===== src/rtl/rr_arbiter8.sv =====
// Eight-way round-robin arbiter with registered one-hot grant, done/drop
// release, and a hold-time limit that forces release and flags it on tout.
module rr_arbiter8 #(
  parameter int unsigned HOLD_MAX = 15
) (
  input  logic clk,
  input  logic rst_n,
  input  logic En,
  input  logic r7,
  input  logic r6,
  input  logic r5,
  input  logic r4,
  input  logic r3,
  input  logic r2,
  input  logic r1,
  input  logic r0,
  input  logic done,
  output logic d7,
  output logic d6,
  output logic d5,
  output logic d4,
  output logic d3,
  output logic d2,
  output logic d1,
  output logic d0,
  output logic gv,
  output logic tout
);

  typedef enum logic {
    IDLE  = 1'b0,
    GRANT = 1'b1
  } state_e;

  localparam logic [3:0] HOLD_LAST = 4'(HOLD_MAX - 1);

  state_e     state_q, state_d;
  logic [7:0] grant_q, grant_d;
  logic [2:0] ptr_q, ptr_d;
  logic [3:0] hold_q, hold_d;
  logic       tout_q, tout_d;
  logic       gv_q, gv_d;

  logic [7:0] req;
  logic [2:0] win_idx;
  logic [2:0] cand;
  logic       win_found;
  logic       owner_req;
  logic       timeout;

  assign req       = {r7, r6, r5, r4, r3, r2, r1, r0};
  assign owner_req = req[ptr_q];
  assign timeout   = (hold_q == HOLD_LAST);

  // Search ptr+1 .. ptr+8 (mod 8); the last candidate is the previous owner.
  always_comb begin
    win_found = 1'b0;
    win_idx   = ptr_q;
    cand      = '0;
    for (int unsigned i = 1; i <= 8; i++) begin
      cand = ptr_q + 3'(i);
      if (!win_found && req[cand]) begin
        win_found = 1'b1;
        win_idx   = cand;
      end
    end
  end

  always_comb begin
    state_d = state_q;
    grant_d = grant_q;
    ptr_d   = ptr_q;
    hold_d  = hold_q;
    tout_d  = 1'b0;
    case (state_q)
      IDLE: begin
        grant_d = '0;
        if (En && win_found) begin
          grant_d = 8'b1 << win_idx;
          ptr_d   = win_idx;
          hold_d  = '0;
          state_d = GRANT;
        end
      end
      GRANT: begin
        if (done || !owner_req || timeout) begin
          grant_d = '0;
          hold_d  = '0;
          state_d = IDLE;
          // tout only when the hold limit is the sole reason for release
          tout_d  = timeout && !done && owner_req;
        end else begin
          hold_d = hold_q + 4'd1;
        end
      end
      default: begin
        grant_d = '0;
        state_d = IDLE;
      end
    endcase
    gv_d = |grant_d;
  end

  always_ff @(posedge clk or negedge rst_n) begin
    if (!rst_n) begin
      state_q <= IDLE;
      grant_q <= '0;
      ptr_q   <= 3'd7;
      hold_q  <= '0;
      tout_q  <= 1'b0;
      gv_q    <= 1'b0;
    end else begin
      state_q <= state_d;
      grant_q <= grant_d;
      ptr_q   <= ptr_d;
      hold_q  <= hold_d;
      tout_q  <= tout_d;
      gv_q    <= gv_d;
    end
  end

  assign {d7, d6, d5, d4, d3, d2, d1, d0} = grant_q;
  assign gv   = gv_q;
  assign tout = tout_q;

endmodule

===== config.mk =====
export PLATFORM = asap7
export DESIGN_NAME = rr_arbiter8
export DESIGN_NICKNAME = d
export VERILOG_FILES = /design/src/rtl/rr_arbiter8.sv
export SDC_FILE = /design/constraint.sdc
export NUM_CORES = 1
export LEC_CHECK = 0
export BUFFER_PORTS_ARGS = -buffer_cell BUFx2_ASAP7_75t_R
export CAP_MARGIN = 5
export CORE_AREA = 0.8 0.8 8 8.2
export CORNER = BC
export DETAILED_ROUTE_END_ITERATION = 10
export DIE_AREA = 0 0 8.8 9
export HOLD_SLACK_MARGIN = 6.0
export PLACE_DENSITY = 0.85
export SYNTH_ARGS = -nofsm -noshare
export SYNTH_HDL_FRONTEND = slang
export SYNTH_SLANG_ARGS = --single-unit
export TNS_END_PERCENT = 20

===== constraint.sdc =====
# times in ps, capacitances in fF
create_clock -name clk -period 286 [get_ports clk]
set_clock_uncertainty 10 [all_clocks]
set_input_delay 14.3 -clock clk [delete_from_list [all_inputs] [get_ports clk]]
set_output_delay 14.3 -clock clk [all_outputs]
set_load 2 [all_outputs]

### After elaboration in Yosys (flattened, before gate mapping)

Index checks and enable logic that the tools add are counted.

| word-level totals | value |
|---|---|
| flip-flop bits (word level) | 18 |
| bits in latches | 0 |
| memory bits (writable) | 0 |
| ROM bits | 0 |
| input bits | 12 |
| output and inout port bits | 10 |
| logic and storage cells | 92 |
| memories | 0 |

| cells by class | value |
|---|---|
| add/sub/neg operators | 8 |
| $mul | 0 |
| div/mod/pow operators | 0 |
| order comparisons | 8 |
| equality and inequality tests | 2 |
| shift operators | 1 |
| muxes and demuxes | 43 |
| bitwise logic cells | 1 |
| reduce and logical (&&, ||, !) cells | 23 |

Operators with widths:

| kind | number |
|---|---|
| < comparator 3 x 4 -> 1 bit, second input constant | 8 |
| binary-select mux 1 bit (select 3 bit) | 8 |
| two-way mux 3 bit | 8 |
| two-way mux 1 bit | 20 |
| two-way mux 8 bit | 2 |
| one-hot mux 8 bit (2 select lines) | 1 |
| adder 3 bit, second input constant | 4 |
| logical AND 1 bit | 10 |
| zero test 1 bit | 9 |
| two-way mux 4 bit | 2 |
| one-hot mux 4 bit (2 select lines) | 1 |
| OR reduction 8 bit | 1 |
| left shift 1 x 3 -> 8 bit, first input constant | 1 |
| adder 3 x 2 -> 3 bit, second input constant | 2 |
| adder 4 x 1 -> 4 bit, second input constant | 1 |
| == test 4 bit, second input constant | 1 |
| adder 3 x 1 -> 3 bit, second input constant | 1 |
| logical OR 1 bit | 2 |
| inequality test 2 bit, second input constant | 1 |
| one-hot mux 1 bit (2 select lines) | 1 |
| AND reduction 2 bit | 1 |
| inverter 1 bit | 1 |

### Longest topological paths before layout

Gate-level depths: netlist (run 1).

| depth | value |
|---|---|
| word-level depth | 29 |
| gate-level depth with buffers | 11 |
| gate-level depth less buffers | 9 |

### Worst setup path before layout (run 1)

Ideal clock, no wire load.

| path | value |
|---|---|
| path kind | register to register |
| from | reg ptr_q[1] |
| to | reg grant_q[0] |
| setup time | 14.9 ps |
| arrival | 279.9 ps |
| data required time | 261.1 ps |
| path slack | -18.8 ps |
| cell stages (with the launch flop) | 11 |
| buffers on the path | 1 |
| period minus slack after synthesis | 304.8 ps |
| cells stage by stage | DFFASRHQNx1 BUFx12f AND2x4 AO21x2 AOI211x1 AND4x2 AND4x2 AOI211x1 XNOR2x1 AND4x2 AO32x1 |

| between the ends | value |
|---|---|
| longest elaborated chain between the ends | 28 |
| elaborated cells on any way between the ends | 61 |
| classes of those cells | add/sub (7); shift (1); mux (35); reduce/logical (18) |

Ends and longest elaborated chain:

| what | RTL line | RTL |
|---|---|---|
| from (decl) | 39 | `logic [2:0] ptr_q, ptr_d;` |
| from (signal assigned) | 115 | `ptr_q <= ptr_d;` |
| adder 3 x 1 -> 3 bit | 61 | `cand = ptr_q + 3'(i);` |
| binary-select mux 1 bit (select 3 bit) | 62 | `if (!win_found && req[cand]) begin` |
| two-way mux 1 bit (implied by the code) | 62 |  |
| two-way mux 1 bit | 62 |  |
| zero test 1 bit | 62 |  |
| logical AND 1 bit | 62 |  |
| two-way mux 1 bit | 62 |  |
| zero test 1 bit | 62 |  |
| [... 13 more ...] | - |  |
| two-way mux 1 bit | 62 |  |
| zero test 1 bit | 62 |  |
| logical AND 1 bit | 62 |  |
| two-way mux 3 bit or two-way mux 1 bit (tied branches) | 62 |  |
| left shift 1 x 3 -> 8 bit or logical AND 1 bit (tied branches) | 79, 78 |  |
| two-way mux 8 bit | 78 | `if (En && win_found) begin` |
| one-hot mux 8 bit (2 select lines) * | 75 | `case (state_q)` |
| net grant_d[0] | 38 | `logic [7:0] grant_q, grant_d;` |
| to (signal assigned) | 114 | `grant_q <= grant_d;` |
| to (decl) | 38 |  |

The timed path passes the listed nets; every way through them passes the cells marked *. The select of a mux whose other input is x is not followed.
A chain may end at the register's enable or synchronous reset.

### Worst setup path after layout (run 1)

| path | value |
|---|---|
| from | reg ptr_q[0] |
| to | reg grant_q[2] |

The elaborated chain is that of the path after synthesis.

==> reports/qor.tcl, run 1 <==
set qor(worst_path_most_repeated_cell) {AND4x2_ASAP7_75t_R}
set qor(ys_seq_area_frac) 0.257
set qor(r2r-end) {grant_q[2]}
set qor(run_status) {finished, violations left}
set qor(timing.hold.worst.class) {in -> reg}
set qor(cp_cell_sequence) {BUFx6f, INVx6, OA211x2, OR3x4, AND4x2, AND4x2, AOI211x1, XNOR2x1, AND4x2, AO32x1}
set qor(globalRoutem2Util) 0.199
set qor(failed_checks) {negative setup slack}
set qor(initialDrtViolationCount) 66
set qor(final_hold_viol_count) 0
set qor(r2r-start) {ptr_q[0]}
set qor(clockRootBuffer) {BUFx2_ASAP7_75t_R}
set qor(detail-route-antenna-nets) 0
set qor(stdcell_count) 333
set qor(floorplan.initialDensity) 0.507
set qor(tightestPinTransition_ps) 61.9
set qor(cts_max_path_buffers) 2
set qor(crit_arrival_ps) 302
set qor(routed_wl_microns) 553
set qor(remaining_drc_errors) 0
set qor(grt_first_pass_wirelength_microns) 888
set qor(htreeDepth) 1
set qor(r2r_cells) 10
set qor(clock_insertion_delay_at_the_later_pin_of_the_skew_report_ps) 33
set qor(final.fill_count) 272
set qor(post_layout_nets) 293
set qor(setup-violations-final) 10
set qor(layout.area.seq_sq_um) 6.82
set qor(io_buffer_count) 21
set qor(hp-start) {done}
set qor(critPathCaptureType) {register}
set qor(route.vias.total) 2272
set qor(setup.worst_path.start) {ptr_q[0]}
set qor(path_max_fanout) 13
set qor(dp_hpwl_microns) 456
set qor(placement.setup.worst_slack_ps) -3.52
set qor(cts_tree) {done}
set qor(critical-path-max-stage-delay_ps) 47
set qor(drt-pass1-iter-count) 2
set qor(die_w_microns) 8.80
set qor(place_inst) 323
set qor(clock-sinks) 18
set qor(synth.cell_area_sq_um) 26.6
set qor(pin_count_of_the_biggest_net_entering_global_routing) 25
set qor(critical_path_cell_count) 10
set qor(cts_buffers) 3
set qor(grt_use_m3) 0.193
set qor(synthCells) 205
set qor(ports) 22
set qor(max-slew-margin-rel) 0.806
set qor(area_growth_pct) 24.7
set qor(core_footprint_sq_um) 52.4
set qor(detail_route.vias_per_cell) 6.82
set qor(most_used_dff_post_synth) {DFFASRHQNx1_ASAP7_75t_R}
set qor(clk_transition_reported_paths_ps) 21
set qor(synth-seq-cells) 18
set qor(critPathBufInv) 2
set qor(yosysWarnings) 1
set qor(avg_wl_per_cell_microns) 1.66
set qor(maxCapViolations) 0
set qor(reg2reg_slack_ps) -5
set qor(setup.worst_path.start_class) {register}
set qor(use_m4) 0.0136
set qor(criticalPathCategory) {reg -> reg}
set qor(final_layout_size_suffix_gt1_frac) 0.495
set qor(timing.critical_path.slowest_stage_cell) {DFFASRHQNx1_ASAP7_75t_R}
set qor(worst_ep_required_time_ps) 297
set qor(antenna_cells) 0
set qor(area_occupied_by_multi_input_gates_sq_um) 16.5
set qor(grt_pass1_vias) 2079
set qor(final.period_utilization) 1.02
set qor(setup.worst_path.end) {grant_q[2]}
set qor(grt_util_overall) 0.0873
set qor(drv_slew) 0
set qor(grt_remaining_overflow) 0
set qor(global_placer_s_final_weighted_congestion) 0.560
set qor(floorplan.rows) 27
set qor(grt.busiest_layer) {M2}
set qor(die_h_microns) 9
set qor(max_clock_freq_ghz) 3.43
set qor(synthDistinctLibCells) 44
set qor(syn_avg_cell_area_sq_um) 0.130
set qor(worst_hold_slack_after_final_layout_ps) 9.00
set qor(category_of_cells_accounting_for_the_largest_share_of_critical_path_delay) {simple AND/OR/NAND/NOR gates}
set qor(setup_ws_post_layout_ps) -5.14
set qor(die-area_sq_um) 79.2
set qor(synth-async-reset-ratio) 1.00
set qor(fin_crit_ps) 291
set qor(grt_setup_unrepaired) {true}
set qor(post-route-util) 0.632
-- per-stage QoR --
| step | instance area [sq um] | TNS [ps] |
|---|---|---|
| floorplan | 27.3 | -89.4 |
| finish | 33.1 | -39.3 |
| detailed placement | 32.3 | -23.6 |
| global route | 33.1 | -143 |
| global placement | 32.3 | -1.65 |
| CTS | 33.0 | -7.19 |
-- worst register-to-register path: stages (launching register included) --
cell,delay (ps)
DFFASRHQNx1_ASAP7_75t_R,47
BUFx6f_ASAP7_75t_R,20
INVx6_ASAP7_75t_R,14
OA211x2_ASAP7_75t_R,33
OR3x4_ASAP7_75t_R,36
AND4x2_ASAP7_75t_R,17
AND4x2_ASAP7_75t_R,16
AOI211x1_ASAP7_75t_R,14
XNOR2x1_ASAP7_75t_R,19
AND4x2_ASAP7_75t_R,33
AO32x1_ASAP7_75t_R,20
-- state kept, by name, indices dropped and copies added, names as in the netlist --
| register | flops |
|---|---|
| grant_q | 8 |
| hold_q | 4 |
| ptr_q | 3 |
| gv | 1 |
| state_q | 1 |
| tout | 1 |
-- layer usage --
metal  wire, microns  vias to the layer above
M5                11                        0
M7                 0                        -
M1                 -                      871
M6                 0                        0
M3               295                      151
M4                57                       18
M2               188                     1232
-- worst min-delay path by stage --
| stage | cells past startpoint | end | slack (ps) |
|---|---|---|---|
| 6_report | 4 | hold_q[2] | 9 |
| 5_1_grt | 4 | grant_q[4] | 11 |
| 4_1_cts | 4 | hold_q[2] | 9 |
| 3_5_place_dp | 1 | grant_q[4] | 13 |
| 3_3_place_gp | 1 | grant_q[3] | 12 |
| 2_1_floorplan | 0 | ptr_q[0] | -21 |
-- cells in the final DEF, fill, tap and decap left out, types with 9 or more instances in the layout --
master,Yosys,final
DFFASRHQNx1_ASAP7_75t_R,18,18
OA21x2_ASAP7_75t_R,9,9
OR3x4_ASAP7_75t_R,9,9
NAND2x1_ASAP7_75t_R,13,11
BUFx3_ASAP7_75t_R,1,33
AND2x2_ASAP7_75t_R,14,14
AO21x1_ASAP7_75t_R,10,9
TIEHIx1_ASAP7_75t_R,1,18
INVx1_ASAP7_75t_R,29,29
AO32x1_ASAP7_75t_R,9,9
BUFx2_ASAP7_75t_R,1,29
OA211x2_ASAP7_75t_R,13,13
-- synth_stat cells (5+ instances only) --
cell,n,share of area
AO21x1_ASAP7_75t_R,10,0.033
INVx1_ASAP7_75t_R,29,0.048
OR3x4_ASAP7_75t_R,9,0.044
OR3x1_ASAP7_75t_R,6,0.020
OA21x2_ASAP7_75t_R,9,0.035
AND2x2_ASAP7_75t_R,14,0.046
NAND2x1_ASAP7_75t_R,13,0.043
AND3x1_ASAP7_75t_R,7,0.023
DFFASRHQNx1_ASAP7_75t_R,18,0.26
AND4x1_ASAP7_75t_R,5,0.019
AO32x1_ASAP7_75t_R,9,0.040
AOI211x1_ASAP7_75t_R,6,0.040
OA211x2_ASAP7_75t_R,13,0.057
AND4x2_ASAP7_75t_R,7,0.031
-- logic make-up after synthesis --
family,share of synthesized area
AOI/OAI and AO/OA,0.278
xor gates and xnor gates,0.0308
buffers and inverters,0.124
DFF,0.257
other,0.00165
and+or+nand+nor,0.308
-- layout make-up --
class,instances,area share
tap,54,0.0476
sequential,18,0.206
inverter,31,0.0524
tie,18,0.0238
timing repair buffer,63,0.164
clock buffer,3,0.00661
multi-input combinational,146,0.500
-- timing repair --
item | CTS | global route
setup buffers | 1 | 1
hold endpoints to repair | 22 | 0
pin swaps | 2 | 7
hold buffers | 5 | 0
setup endpoints to repair | 13 | 16
gates resized for setup | 3 | 4
Power of run 1 is not shown: default switching activity piles up to over one toggle a cycle in this logic, so the estimate is an artifact.
==> run 2: changes to the inputs <==
--- a/config.mk
+++ b/config.mk
@@ -5,14 +5,15 @@
 export SDC_FILE = /design/constraint.sdc
 export NUM_CORES = 1
 export LEC_CHECK = 0
+export ABC_AREA = 1
 export BUFFER_PORTS_ARGS = -buffer_cell BUFx2_ASAP7_75t_R
 export CAP_MARGIN = 5
-export CORE_AREA = 0.8 0.8 8 8.2
+export CORE_AREA = 0.8 0.8 10.2 10.4
 export CORNER = BC
 export DETAILED_ROUTE_END_ITERATION = 10
-export DIE_AREA = 0 0 8.8 9
+export DIE_AREA = 0 0 11 11.2
 export HOLD_SLACK_MARGIN = 6.0
-export PLACE_DENSITY = 0.85
+export PLACE_DENSITY = 0.64
 export SYNTH_ARGS = -nofsm -noshare
 export SYNTH_HDL_FRONTEND = slang
 export SYNTH_SLANG_ARGS = --single-unit
==> run 2 against run 1 <==
  * Sequential share of layout area is 4.1 points lower
  * Clock-buffer cell count increased by 1
  * Register-to-register slack lost 56 ps
  * Critical endpoint is now gv
  * The flow still finishes with violations (negative setup slack)
==> reports/qor.tcl, run 2 <==
set qor(ys_seq_area_frac) 0.228
set qor(worst_ep_required_time_ps) 298
set qor(area_growth_pct) 38.0
set qor(most_used_dff_post_synth) {DFFASRHQNx1_ASAP7_75t_R}
set qor(grt_setup_unrepaired) {true}
set qor(cts_max_path_buffers) 2
set qor(pin_count_of_the_biggest_net_entering_global_routing) 20
set qor(synthCells) 269
set qor(final.fill_count) 471
set qor(grt_util_overall) 0.0602
set qor(critical-path-max-stage-delay_ps) 49
set qor(critPathBufInv) 4
set qor(clk_transition_reported_paths_ps) 24
set qor(dp_hpwl_microns) 497
set qor(timing.hold.worst.class) {in -> reg}
set qor(final_layout_size_suffix_gt1_frac) 0.382
set qor(mostFrequentLayoutCells) {63 x BUFx3_ASAP7_75t_R, 46 x INVx1_ASAP7_75t_R, 37 x NAND2x1_ASAP7_75t_R}
set qor(synth-seq-cells) 18
set qor(r2r_cells) 18
set qor(regMostFlops) {grant_q}
set qor(antenna_cells) 0
set qor(post_layout_nets) 390
set qor(cp_cell_sequence) {BUFx3, XOR2x2, INVx4, NAND2x2, AOI21x1, NOR2x2, NAND2x2, NOR2x2, NAND2x2, BUFx3, OAI22x1, AOI21x1, INVx1, NAND2x1, AOI21x1, NAND2x1, NOR2x1, NAND2x1}
set qor(criticalPathCategory) {reg -> reg}
set qor(route.vias.total) 2373
set qor(min_path_cells) 5
set qor(reg2reg_slack_ps) -61
set qor(failed_checks) {negative setup slack}
set qor(synth.cell_area_sq_um) 29.9
set qor(post-route-util) 0.468
set qor(final_hold_viol_count) 0
set qor(maxCapViolations) 0
set qor(io_buffer_count) 21
set qor(die-area_sq_um) 123
set qor(hp-start) {done}
set qor(r2r-end) {gv}
set qor(floorplan.rows) 35
set qor(grt_first_pass_wirelength_microns) 986
set qor(path_max_fanout) 7
set qor(syn_avg_cell_area_sq_um) 0.111
set qor(yosysWarnings) 1
set qor(remaining_drc_errors) 0
set qor(detail-route-antenna-nets) 0
set qor(tightestPinTransition_ps) 64.7
set qor(mostFrequentLayoutCell) {BUFx3_ASAP7_75t_R}
set qor(largest_reg_flops) 8
set qor(synth-async-reset-ratio) 1.00
set qor(synthDistinctLibCells) 27
set qor(synthTopCellsByArea) {DFFASRHQNx1_ASAP7_75t_R 23%, NAND2x1_ASAP7_75t_R 13%, NOR2x1_ASAP7_75t_R 11%}
set qor(timing.hold.worst_endpoint) {tout}
set qor(ports) 22
set qor(max_clock_freq_ghz) 2.88
set qor(timing.critical_path.slowest_stage_cell) {DFFASRHQNx1_ASAP7_75t_R}
set qor(synth_common_cells) {47 x INVx1_ASAP7_75t_R, 43 x NAND2x1_ASAP7_75t_R, 37 x NOR2x1_ASAP7_75t_R}
set qor(final.period_utilization) 1.21
set qor(clock_insertion_delay_at_the_later_pin_of_the_skew_report_ps) 34
set qor(routed_wl_microns) 569
set qor(cts_tree) {done}
set qor(setup-violations-final) 17
set qor(die_w_microns) 11
set qor(die_h_microns) 11.2
set qor(critPathCaptureType) {register}
set qor(drt-pass1-iter-count) 2
set qor(synthDominantAreaCellType) {DFFASRHQNx1_ASAP7_75t_R}
set qor(avg_wl_per_cell_microns) 1.27
set qor(htreeDepth) 1
set qor(largestRegisters) {grant_q (8), hold_q (4), ptr_q (3)}
set qor(cts_buffers) 3
set qor(layout.area.seq_sq_um) 6.82
set qor(area_occupied_by_multi_input_gates_sq_um) 20.6
set qor(r2r-start) {ptr_q[0]}
set qor(fin_crit_ps) 347
set qor(core_footprint_sq_um) 88.3
set qor(grt_pass1_vias) 2308
set qor(detail_route.vias_per_cell) 5.31
set qor(grt_remaining_overflow) 0
set qor(global_placer_s_final_weighted_congestion) 0.534
set qor(clockRootBuffer) {BUFx2_ASAP7_75t_R}
set qor(max-slew-margin-rel) 0.798
set qor(floorplan.initialDensity) 0.339
set qor(run_status) {finished, violations left}
set qor(category_of_cells_accounting_for_the_largest_share_of_critical_path_delay) {simple AND/OR/NAND/NOR gates}
set qor(synthMostInstantiatedCell) {INVx1_ASAP7_75t_R}
set qor(clock-sinks) 18
set qor(drv_slew) 0
set qor(synth.top_cell.area_share) 0.228
set qor(setup.worst_path.start_class) {register}
set qor(setup_ws_post_layout_ps) -61.4
set qor(initialDrtViolationCount) 15
set qor(crit_arrival_ps) 359
==> run 2: changes by cell type after synthesis, sizes merged, moves of 5 or more <==
cell / change
NOR2: +36
NAND2: +33
AOI21: +23
INV: +23
OAI21: +18
OR3: -15
OA211: -13
AND4: -9
AO32: -9
AND2: -8
AND3: +6
AOI211: -6
OA21: -6
XOR2: +5
==> run 2: how the worst max path moves through the flow <==
stage          startpoint  end  slack [ps]  cells past startpoint
3_5_place_dp     ptr_q[0]   gv         -60                     18
2_1_floorplan    ptr_q[0]   gv         -64                     19
6_report         ptr_q[0]   gv         -61                     18
5_1_grt          ptr_q[0]   gv         -76                     19
3_3_place_gp     ptr_q[0]   gv         -57                     18
4_1_cts          ptr_q[0]   gv         -56                     18
==> run 2: cell families (layout without fill, tap and decap cells) <==
| kind of cell | after synthesis | count (layout) | synth area share |
|---|---|---|---|
| simple gates | 122 | 122 | 0.389 |
| compound gates | 63 | 63 | 0.234 |
| buf+inv | 59 | 150 | 0.116 |
| flops | 18 | 18 | 0.228 |
| xor+xnor | 6 | 6 | 0.0321 |
| other cells | 1 | 18 | 0.00146 |
==> run 2: area by class of cell <==
class / count / share of cell area
inverters: 52 / 0.0607
well taps: 70 / 0.0494
repair buffers: 94 / 0.198
tie cells: 18 / 0.0191
flip-flops and latches: 18 / 0.165
clock buffers: 4 / 0.00953
multi-input cells: 191 / 0.498
==> run 2: worst reg2reg max path, stage by stage (launching register included) <==
cell and delay [ps]:
DFFASRHQNx1_ASAP7_75t_R 49, BUFx3_ASAP7_75t_R 18, XOR2x2_ASAP7_75t_R 30, INVx4_ASAP7_75t_R 19
NAND2x2_ASAP7_75t_R 10, AOI21x1_ASAP7_75t_R 16, NOR2x2_ASAP7_75t_R 14, NAND2x2_ASAP7_75t_R 14
NOR2x2_ASAP7_75t_R 18, NAND2x2_ASAP7_75t_R 19, BUFx3_ASAP7_75t_R 17, OAI22x1_ASAP7_75t_R 9
AOI21x1_ASAP7_75t_R 15, INVx1_ASAP7_75t_R 13, NAND2x1_ASAP7_75t_R 19, AOI21x1_ASAP7_75t_R 15
NAND2x1_ASAP7_75t_R 12, NOR2x1_ASAP7_75t_R 9, NAND2x1_ASAP7_75t_R 10
==> run 2: through the flow <==
step	setup WS, ps	hold slack [ps]	TNS [ps]	std cells	area (sq um)
finish	-61.4	6.40	-669	447	41.3
global route	-75.7	7.18	-880	447	41.3
CTS	-55.7	6.22	-596	445	40.5
detailed placement	-59.9	13.1	-629	430	38.6
global placement	-56.5	12.7	-582	430	38.6
floorplan	-63.8	-21.5	-516	286	30.7
==> run 2: timing repair <==
action	CTS	global route
gates cloned	0	0
hold buffers	5	0
resized for setup	9	10
endpoints found under the hold margin	19	0
endpoints found under the setup margin	17	17
pin swaps	10	9
setup buffers	6	2
==> run 2: per-layer routing <==
metal	global-route usage	wire length, microns	up-vias
M7	0	0	-
M2	0.138	239	1263
M4	0.0127	26	13
M3	0.131	293	65
M1	-	-	1032
M6	0	0	0
M5	0.00684	9	0
Power of run 2 is left out for the same reason.
